===== src/rtl/bus_arbiter.sv =====
// Two-device bus arbiter: registered grants, tie-break against the last owner, registered bus mux.
// Optional macro BUS_ARB_BURST_LIMIT_EN caps an owner at MAX_BURST cycles while the other device waits.
module bus_arbiter #(
    parameter int N         = 8,
    parameter int MAX_BURST = 4
) (
    input  logic         clk,
    input  logic         rst,
    input  logic         req_1,
    input  logic         req_2,
    input  logic [N-1:0] data_in_1,
    input  logic [N-1:0] data_in_2,
    output logic         grant_1,
    output logic         grant_2,
    output logic         sel,
    output logic [N-1:0] bus,
    output logic         bus_valid
);

    typedef enum logic [1:0] {IDLE, OWN1, OWN2, TURN} state_t;

    state_t         state_q, state_d;
    logic           last2_q, last2_d;   // 1: device 2 owned last, so device 1 wins the next tie
    logic           grant1_q, grant2_q, sel_q, valid_q;
    logic [N-1:0]   bus_q;
    logic           lim1, lim2;

`ifdef BUS_ARB_BURST_LIMIT_EN
    localparam int CW = $clog2(MAX_BURST + 1);
    logic [CW-1:0] cnt_q, cnt_d;

    assign lim1 = (cnt_q == CW'(MAX_BURST)) && req_2;
    assign lim2 = (cnt_q == CW'(MAX_BURST)) && req_1;

    always_comb begin
        cnt_d = '0;
        if (state_d == OWN1 || state_d == OWN2) begin
            if (state_q == IDLE || state_q == TURN)
                cnt_d = CW'(1);
            else if (cnt_q == CW'(MAX_BURST))
                cnt_d = cnt_q;
            else
                cnt_d = cnt_q + CW'(1);
        end
    end

    always_ff @(posedge clk) begin
        if (rst) cnt_q <= '0;
        else     cnt_q <= cnt_d;
    end
`else
    assign lim1 = 1'b0;
    assign lim2 = 1'b0;
`endif

    always_comb begin
        state_d = state_q;
        last2_d = last2_q;
        case (state_q)
            IDLE, TURN: begin
                if (req_1 && (!req_2 || last2_q)) begin
                    state_d = OWN1;
                    last2_d = 1'b0;
                end else if (req_2) begin
                    state_d = OWN2;
                    last2_d = 1'b1;
                end else begin
                    state_d = IDLE;
                end
            end
            OWN1:    if (!req_1 || lim1) state_d = TURN;
            OWN2:    if (!req_2 || lim2) state_d = TURN;
            default: state_d = IDLE;
        endcase
    end

    always_ff @(posedge clk) begin
        if (rst) begin
            state_q  <= IDLE;
            last2_q  <= 1'b1;
            grant1_q <= 1'b0;
            grant2_q <= 1'b0;
            sel_q    <= 1'b0;
            bus_q    <= '0;
            valid_q  <= 1'b0;
        end else begin
            state_q  <= state_d;
            last2_q  <= last2_d;
            grant1_q <= (state_d == OWN1);
            grant2_q <= (state_d == OWN2);
            if (state_d == OWN1)
                sel_q <= 1'b0;
            else if (state_d == OWN2)
                sel_q <= 1'b1;
            // Datapath follows the current owner, so bus lags the grant by one cycle.
            case (state_q)
                OWN1: begin
                    bus_q   <= data_in_1;
                    valid_q <= 1'b1;
                end
                OWN2: begin
                    bus_q   <= data_in_2;
                    valid_q <= 1'b1;
                end
                default: valid_q <= 1'b0;
            endcase
        end
    end

    assign grant_1   = grant1_q;
    assign grant_2   = grant2_q;
    assign sel       = sel_q;
    assign bus       = bus_q;
    assign bus_valid = valid_q;

endmodule


===== config.mk =====
export PLATFORM = asap7
export DESIGN_NAME = bus_arbiter
export DESIGN_NICKNAME = d
export VERILOG_FILES = /design/src/rtl/bus_arbiter.sv
export SDC_FILE = /design/constraint.sdc
export NUM_CORES = 1
export LEC_CHECK = 0
export ABC_AREA = 1
export BUFFER_PORTS_ARGS = -buffer_cell BUFx2_ASAP7_75t_R
export CORE_MARGIN = 3
export CORE_UTILIZATION = 45
export CORNER = WC
export CTS_BUF_LIST = BUFx8_ASAP7_75t_R
export DETAILED_ROUTE_END_ITERATION = 6
export GPL_TIMING_DRIVEN = 0
export PLACE_DENSITY = 0.76
export SLEW_MARGIN = 20
export SYNTH_ARGS = -nofsm -noshare
export SYNTH_HDL_FRONTEND = slang
export SYNTH_SLANG_ARGS = --single-unit

===== constraint.sdc =====
# times in ps, capacitances in fF
create_clock -name clk -period 435 [get_ports clk]
set_input_delay 65.25 -clock clk [delete_from_list [all_inputs] [get_ports clk]]
set_output_delay 65.25 -clock clk [all_outputs]
set_load 0.5 [all_outputs]

======== After elaboration in Yosys (flattened, before gate mapping) ========
Cells that the tools add are included.
operators by class
  equality and inequality tests ........... 5
  multiplexer cells ....................... 9
  reduce and logical (&&, ||, !) cells .... 10
operator list
  operator                                                               count
  8-bit case mux with 2 select lines                                     1
  2-bit 2-to-1 mux                                                       4
  2-bit equality test, second input constant                             3
  2-bit case mux with 3 select lines                                     1
  2-bit OR reduction                                                     3
  2-bit by 1-bit equality test with 1-bit output, second input constant  2
  2-bit nonzero test                                                     2
  1-bit 2-to-1 mux                                                       3
  2-bit logical NOT                                                      1
  2-bit AND reduction                                                    1
  1-bit logical AND                                                      1
  1-bit logical NOT                                                      1
  1-bit logical OR                                                       1
storage, ports and cells
  bits in registers ....................... 15
  word-level logic and storage cells ...... 31
  input bits .............................. 20
  output and inout port bits .............. 12

======== Longest topological paths before layout ========
Gate-level depths: netlist (run 1).
  word-level depth ........................ 7
  mapped depth ............................ 6
  gate-level depth less buffers ........... 5

======== Worst setup path after synthesis (run 1) ========
OpenSTA, ideal clock, no wires.
  path kind ............................... reg2reg
  start ................................... reg state_q[1]
  end ..................................... reg sel_q (netlist: sel)
  buffers on the path ..................... 0
  data required time ...................... 405.1 ps
  clock period less this slack ............ 298.0 ps
  slack ................................... 137.0 ps
  cell stages (with the launch flop) ...... 6
  arrival ................................. 268.1 ps
  setup time .............................. 29.9 ps
  path through ............................ DFFHQNx1 > INVx1 > NAND2x2 > AOI21x1 > OAI21x1 > AOI21x1
between the ends
  cells in the longest elaborated chain, start to end .. 5
  elaborated cells on any way between the ends .. 11
  classes of those cells .................. eq/ne (5); mux (3); reduce/logical (3)
RTL lines
  element                                                   line  RTL
  start, declared                                           22    state_t state_q, state_d;
  start signal, assigned                                    87    state_q <= state_d;
  2-bit equality test or 2-bit logical NOT (tied branches)  59    case (state_q)
  2-bit OR reduction                                        59
  2-bit case mux with 3 select lines (*)                    59
  2-bit by 1-bit equality test with 1-bit output            91    if (state_d == OWN1)
  2-bit OR reduction (no source line)                       --
  end signal, assigned                                      83    sel_q <= 1'b0;
  end signal, assigned                                      92    sel_q <= 1'b0;
  end signal, assigned                                      94    sel_q <= 1'b1;
  end, declared                                             24    logic grant1_q, grant2_q, sel_q, valid_q;
Every way passes the cells marked *; elsewhere a longest branch is shown, timed or not.
A chain may end at the register's enable or synchronous reset.

======== Worst setup path after layout (run 1) ========
  start ................................... reg state_q[0]
  end ..................................... reg state_q[1]
between the ends
  cells in the longest elaborated chain, start to end .. 3
  elaborated cells on any way between the ends .. 6
  classes of those cells .................. eq/ne (3); mux (1); reduce/logical (2)
RTL lines
  element                                                   line
  2-bit equality test or 2-bit logical NOT (tied branches)  59
  2-bit OR reduction                                        59
  2-bit case mux with 3 select lines (*)                    59
Marks and branches as above.

==> metrics.md, run 1 <==
| Metric | Value |
|---|---|
| Grt M3 use | 4.836% |
| WL final | 259 µm |
| Final Cycle Share | 72.39% |
| Switching Fraction | 29.75% |
| Setup ws final | 120.1 ps |
| CTS tree | built |
| Post-layout minimum cycle time | 314.9 ps |
| Most common cell after layout, fill and taps aside | INVx1 |
| Core area | 22.80 µm² |
| Sequential element share of the synthesized area | 38.41% |
| Reg2reg setup slack | 120 ps |
| Hold Path Class | in -> reg |
| Synthesized net count | 118 |
| Die Ht | 11.03 µm |
| Worst setup SP type | flip-flop |
| Chip width | 11.03 µm |
| Comb power frac | 32.1% |
| Crit path max fanout | 9 |
| Leak | 176.5 nW |
| Worst Path Buf+Inv | 2 |
| Most frequent cells in the layout | 35 x INVx1, 31 x BUFx2, 15 x DFFHQNx1 |
| Largest net degree at the start of global routing | 11 |
| Worst Hold Depth | 2 |
| Wire length per cell | 1.560 µm |
| Unrepaired setup endpoints after global routing | no |
| NetSw | 0.03172 mW |
| GPL Wtd Cong | 0.4582 |
| Filler cells | 135 |
| Final max-slew violation count | 0 |
| Antenna-violating nets left | 0 |
| Worst Tran Pin Value | 155.6 ps |
| CTS Hold Bufs | 0 |
| Max Freq | 3176 MHz |
| Final hold viol count | 0 |
| Vias | 807 |
| Initial Util | 49.94% |
| Clock Path Buffers | 2 |
| Worst r2r path cells | 6 |
| Worst vdd ir | 2675 µV |
| P&R area growth vs syn | 32.91% |
| Slew HR | 51.38% |
| Pwr dens | 7044 mW/mm² |
| Reg power frac | 40.6% |
| Crit-path leading delay family | simple AND/OR/NAND/NOR gates |
| Final Setup Violations | 0 |
| Die area | 121.7 µm² |
| Place WS | 117.1 ps |
| Req. time, crit path | 492 ps |
| Cell Int Power | 0.07471 mW |
| Syn Inst Count | 98 |
| Via density | 4.861 |
| First-pass GRT wire length | 408 µm |
| Worst skew pair latency | 61 ps |
| CP max stage cell | DFFHQNx1 |
| Clock power share | 27.3% |
| Outcome | finished, final reports clean |
| HP Start | rst |
| WL M2 | 85 µm |
| M2 usage | 4.524% |
| Critical-path cell list | BUFx6f > INVx1 > NAND2x1 > AOI21x1 > OAI21x1 > NOR2x1 |
| Detailed-router iteration count before antenna repair | 2 |
| Worst path arrival time | 372 ps |
| CTS buffer count | 3 |
| Post-Route Setup TNS | 0 ps |
| 1st-iter DRT viols | 2 |
| Synth Warn # | 1 |
| # rows | 17 |
| Most Used Layer, Global Route | M3 |
| WHS Endpoint | grant_2$_SDFF_PP0_ |
| Post-CTS Setup Bufs | 0 |
| I/O Buffers | 30 |
| Fin nets | 153 |
| Final Skew | 2.088 ps |
| Post-DP HPWL | 224.4 µm |
| R2R Path Start | state_q[0]$_SDFF_PP0_ |
| Tot GR Track Use | 2.746% |
| Reg2reg end | state_q[1]$_SDFF_PP0_ |
| Max-cap viol count | 0 |
| M4 WL | 29 µm |
| I/O pin count | 32 |
| Distinct cells, synth | 18 |
| Share of post-route cells with drive strength above 1 | 36.36% |
| M4 Track Usage GR | 1.916% |
| Gr ovfl total | 0 |
| Gates resized, CTS repair | 0 |
| Crit. End Element | flip-flop |
| Synth Register Bits | 15 |
| Root Driver | BUFx8 |
| Mean area per synthesized cell | 0.1162 µm² |
| Synthesized area | 11.39 µm² |
| Clock net sink count | 15 |
| N_diodes | 0 |
| Clock-pin slew on the worst setup and hold paths | 18 ps |
| Vias in the first global route | 834 |
| # DRC | 0 |
| H-tree levels | 1 |
| Kind of critical path | reg -> reg |
| M3 wire length | 105 µm |
| Largest stage delay, worst path | 80 ps |
==> area by class of cell <==
| class | count | area, µm² | share of cell area, % |
|---|---|---|---|
| clock inverter | 1 | 0.04374 | 0.2890 |
| tap | 34 | 0.9914 | 6.551 |
| timing repair buffer | 30 | 2.187 | 14.45 |
| buffer | 2 | 0.2187 | 1.445 |
| sequential | 15 | 4.374 | 28.90 |
| multi-input combinational | 47 | 5.307 | 35.07 |
| clock buffer | 3 | 0.5249 | 3.468 |
| inverter | 34 | 1.487 | 9.827 |
==> cells by family after synthesis <==
group,synth area share [%]
buffers and inverters,14.98
AOI/OAI and AO/OA,25.35
and+or+nand+nor,18.44
DFF,38.41
xor gates and xnor gates,2.817
==> state kept, by name, indices dropped and copies added, names as in the netlist <==
register,flops
bus_valid,1
state_q,2
sel,1
bus,8
grant_2,1
last2_q,1
grant_1,1
==> Yosys cell counts <==
cell	n	share of area [%]
NAND3x1	1	1.4
AOI21x1	4	4.1
AND2x2	1	0.77
NAND2x2	1	1.3
OAI21x1	3	3.1
NOR2x2	1	1.3
NAND2x1	4	3.1
NOR2x1	12	9.2
DFFHQNx1	15	38
XNOR2x2	1	1.4
XOR2x2	1	1.4
BUFx6f	1	1.3
OA21x2	8	7.2
AO21x1	1	0.77
NOR3x1	1	1.4
BUFx2	1	0.64
OAI22x1	8	10
INVx1	34	13
==> power by group through the flow <==
stage          sequential [mW]  combinational (mW)  clock [mW]
2_1_floorplan           0.0440              0.0258           0
3_3_place_gp            0.0443              0.0345           0
3_5_place_dp            0.0444              0.0348           0
4_1_cts                 0.0434              0.0349      0.0294
5_1_grt                 0.0436              0.0365      0.0306
6_report                0.0433              0.0342      0.0291
==> worst max path at each step <==
stage | from | end | slack [ps] | depth (start not counted)
2_1_floorplan | state_q[1]$_SDFF_PP0_ | sel$_SDFFE_PP0P_ | 137 | 5
3_3_place_gp | state_q[1]$_SDFF_PP0_ | sel$_SDFFE_PP0P_ | 119 | 5
3_5_place_dp | state_q[1]$_SDFF_PP0_ | sel$_SDFFE_PP0P_ | 117 | 5
4_1_cts | state_q[0]$_SDFF_PP0_ | state_q[1]$_SDFF_PP0_ | 117 | 6
5_1_grt | state_q[0]$_SDFF_PP0_ | sel$_SDFFE_PP0P_ | 105 | 6
6_report | state_q[0]$_SDFF_PP0_ | state_q[1]$_SDFF_PP0_ | 120 | 6
==> layer usage <==
layer  up-vias  part of all wire (%)
M1         359                     -
M2         380                    33
M3          43                    41
M4          25                    11
M5           0                    14
M6           0                     0
M7           -                     0
==> through the flow <==
stage / hold slack (ps) / total power [mW] / util (%) / cells / instance area, µm²
3_3_place_gp: 77.99 / 0.07872 / 63.87 / 162 / 14.57
6_report: 40.03 / 0.1066 / 66.37 / 166 / 15.13
4_1_cts: 39.75 / 0.1077 / 66.37 / 166 / 15.13
2_1_floorplan: 75.95 / 0.06979 / - / 98 / 11.39
5_1_grt: 42.16 / 0.1107 / 66.37 / 166 / 15.13
3_5_place_dp: 79.14 / 0.07912 / 63.87 / 162 / 14.57
==> worst reg2reg max path: stages (launching register included) <==
cell,delay [ps]
DFFHQNx1,80
BUFx6f,35
INVx1,16
NAND2x1,72
AOI21x1,47
OAI21x1,39
NOR2x1,22
Power figures use the tool's default switching activity.
==> inputs of run 2 (changes only) <==
==> constraint.sdc (replaced) <==
# times in ps, capacitances in fF
create_clock -name clk -period 310 [get_ports clk]
set_input_delay 46.5 -clock clk [delete_from_list [all_inputs] [get_ports clk]]
set_output_delay 46.5 -clock clk [all_outputs]
set_load 0.5 [all_outputs]
==> run 2 against run 1 <==
Net effect:
- clock skew shrank 0.21 ps
- critical endpoint is now bus[6]$_SDFFE_PP0P_
- critical path type unchanged
- register-to-register slack lost 110 ps
- sequential cell count is the same
- via count grew 3.1%
- utilization grew 2.6 points
==> metrics.md, run 2 (synthesis gave the netlist of run 1 again) <==
| Metric | Value |
|---|---|
| Worst path arrival time | 344 ps (was 372 ps) |
| Final hold viol count | 0 (unchanged) |
| Tot GR Track Use | 2.802% (was 2.746%) |
| # rows | 17 (unchanged) |
| Outcome | finished, final reports clean (unchanged) |
| Clock Path Buffers | 2 (unchanged) |
| WL final | 263 µm (was 259 µm) |
| Setup ws final | 10.46 ps (was 120.1 ps) |
| Core area | 22.80 µm² (unchanged) |
| Initial Util | 49.94% (unchanged) |
| Crit path max fanout | 6 (was 9) |
| # DRC | 0 (unchanged) |
| Post-DP HPWL | 224.4 µm (unchanged) |
| GPL Wtd Cong | 0.4582 (unchanged) |
| Wire length per cell | 1.538 µm (was 1.560 µm) |
| H-tree levels | 1 (unchanged) |
| 1st-iter DRT viols | 2 (unchanged) |
| Leak | 188.9 nW (was 176.5 nW) |
| Unrepaired setup endpoints after global routing | no (unchanged) |
| First-pass GRT wire length | 415 µm (was 408 µm) |
| CTS buffer count | 3 (unchanged) |
| Antenna-violating nets left | 0 (unchanged) |
| Pwr dens | 9932 mW/mm² (was 7044 mW/mm²) |
| I/O pin count | 32 (unchanged) |
| Post-layout minimum cycle time | 299.5 ps (was 314.9 ps) |
| Final Skew | 1.873 ps (was 2.088 ps) |
| Detailed-router iteration count before antenna repair | 2 (unchanged) |
| N_diodes | 0 (unchanged) |
| Hold Path Class | in -> reg (unchanged) |
| Placed cell area | 14.57 µm² (unchanged) |
| Worst vdd ir | 3661 µV (was 2675 µV) |
| Chip width | 11.03 µm (unchanged) |
| Gr ovfl total | 0 (unchanged) |
| Vias in the first global route | 844 (was 834) |
| Place WS | -7.901 ps (was 117.1 ps) |
| Share of post-route cells with drive strength above 1 | 39.42% (was 36.36%) |
| Most frequent cells in the layout | 35 x INVx1, 32 x BUFx2, 15 x DFFHQNx1 (was 35 x INVx1, 31 x BUFx2, 15 x DFFHQNx1) |
| Worst Tran Pin Value | 105.7 ps (was 155.6 ps) |
| Final Cycle Share | 96.63% (was 72.39%) |
| CTS Hold Bufs | 0 (unchanged) |
| Largest net degree at the start of global routing | 10 (was 11) |
| Die Ht | 11.03 µm (unchanged) |
| Clock-pin slew on the worst setup and hold paths | 19 ps (was 18 ps) |
| Max-cap viol count | 0 (unchanged) |
| Largest stage delay, worst path | 110 ps (was 80 ps) |
| Vias | 832 (was 807) |
| CTS tree | built (unchanged) |
| Clock net sink count | 15 (unchanged) |
| Max Freq | 3338 MHz (was 3176 MHz) |
| Final Setup Violations | 0 (unchanged) |
| Crit. End Element | flip-flop (unchanged) |
| Design Area, Final | 15.73 µm² (was 15.13 µm²) |
| Filler cells | 130 (was 135) |
| Via density | 4.865 (was 4.861) |
| Worst setup SP type | flip-flop (unchanged) |
| Slew HR | 66.96% (was 51.38%) |
| Req. time, crit path | 354 ps (was 492 ps) |
| Critical-path cell list | INVx1 > NAND2x2 > BUFx6f > OAI22x1 > OA21x2 (was BUFx6f > INVx1 > NAND2x1 > AOI21x1 > OAI21x1 > NOR2x1) |
| Fin nets | 158 (was 153) |
| Worst skew pair latency | 62 ps (was 61 ps) |
| CP max stage cell | DFFHQNx1 (unchanged) |
| Kind of critical path | reg -> reg (unchanged) |
| Die area | 121.7 µm² (unchanged) |
| Root Driver | BUFx8 (unchanged) |
| Final max-slew violation count | 0 (unchanged) |
| I/O Buffers | 30 (unchanged) |
| Largest register FFs | 8 (unchanged) |
| Most common cell after layout, fill and taps aside | INVx1 (unchanged) |
| P&R area growth vs syn | 38.16% (was 32.91%) |
[run 2: cell count changes in the layout (fill, tap and decap cells not counted)]
cell	before	now
NAND2x2	1	2
BUFx3	0	2
BUFx6f	1	3
BUFx2	31	32
NAND2x1	4	3
[run 2: power by group]
part | internal, mW | switching, mW | leakage, nW | total, mW
registers | 0.0565 | 0.00437 | 41.5 | 0.0610
logic | 0.0271 | 0.0271 | 137 | 0.0543
clock network | 0.0261 | 0.0148 | 10.3 | 0.0410
total | 0.110 | 0.0463 | 189 | 0.156
[run 2: through the flow]
| step | power [mW] | utilization, % | setup TNS [ps] | instances | hold WS, ps |
|---|---|---|---|---|---|
| final | 0.1563 | 68.99 | 0 | 171 | 20.84 |
| after CTS | 0.1575 | 68.99 | 0 | 171 | 21.00 |
| after global placement | 0.1104 | 63.87 | -8.447 | 162 | 77.99 |
| after global routing | 0.1621 | 68.99 | 0 | 171 | 23.23 |
| after floorplan | 0.09788 | - | 0 | 98 | 67.49 |
| after detailed placement | 0.1110 | 63.87 | -14.07 | 162 | 79.14 |
[run 2: path summary, 6_finish.rpt]
check                        endpoint  depth (start not counted)                  start  slack, ps
setup / recovery  bus[6]$_SDFFE_PP0P_                          5  state_q[1]$_SDFF_PP0_         10
hold / removal     grant_2$_SDFF_PP0_                          2                    rst         21
setup reg to reg  bus[6]$_SDFFE_PP0P_                          5  state_q[1]$_SDFF_PP0_         10
hold reg to reg      sel$_SDFFE_PP0P_                          1       sel$_SDFFE_PP0P_         79
[run 2: cell type report]
cell class / count / area (µm²) / share of cell area, %
Clock buffer: 3 / 0.5249 / 3.336
Inverter: 34 / 1.487 / 9.453
Timing Repair Buffer: 35 / 2.726 / 17.33
Multi-Input combinational cell: 47 / 5.365 / 34.11
Buffer: 2 / 0.2187 / 1.390
Clock inverter: 1 / 0.04374 / 0.2780
Tap cell: 34 / 0.9914 / 6.302
Sequential cell: 15 / 4.374 / 27.80
[run 2: what timing repair did]
action	in CTS	in global routing
setup endpoints to repair	2	0
setup buffers	5	0
gates resized for setup	1	0
[run 2: layer usage]
metal	part of all wire, %	track usage (%)	vias up	routed length [µm]
M1	-	-	369	-
M2	33	4.691	394	88
M3	41	4.861	44	107
M4	11	2.014	25	29
M5	14	2.423	0	37
M6	0	0	0	0
M7	0	0	-	0
[run 2: worst max-delay path: cells and delay by family (launching register included)]
family / cells / cell delay, ps
flops: 1 / 110
compound gates: 2 / 57
simple gates: 1 / 27
buf+inv: 2 / 86
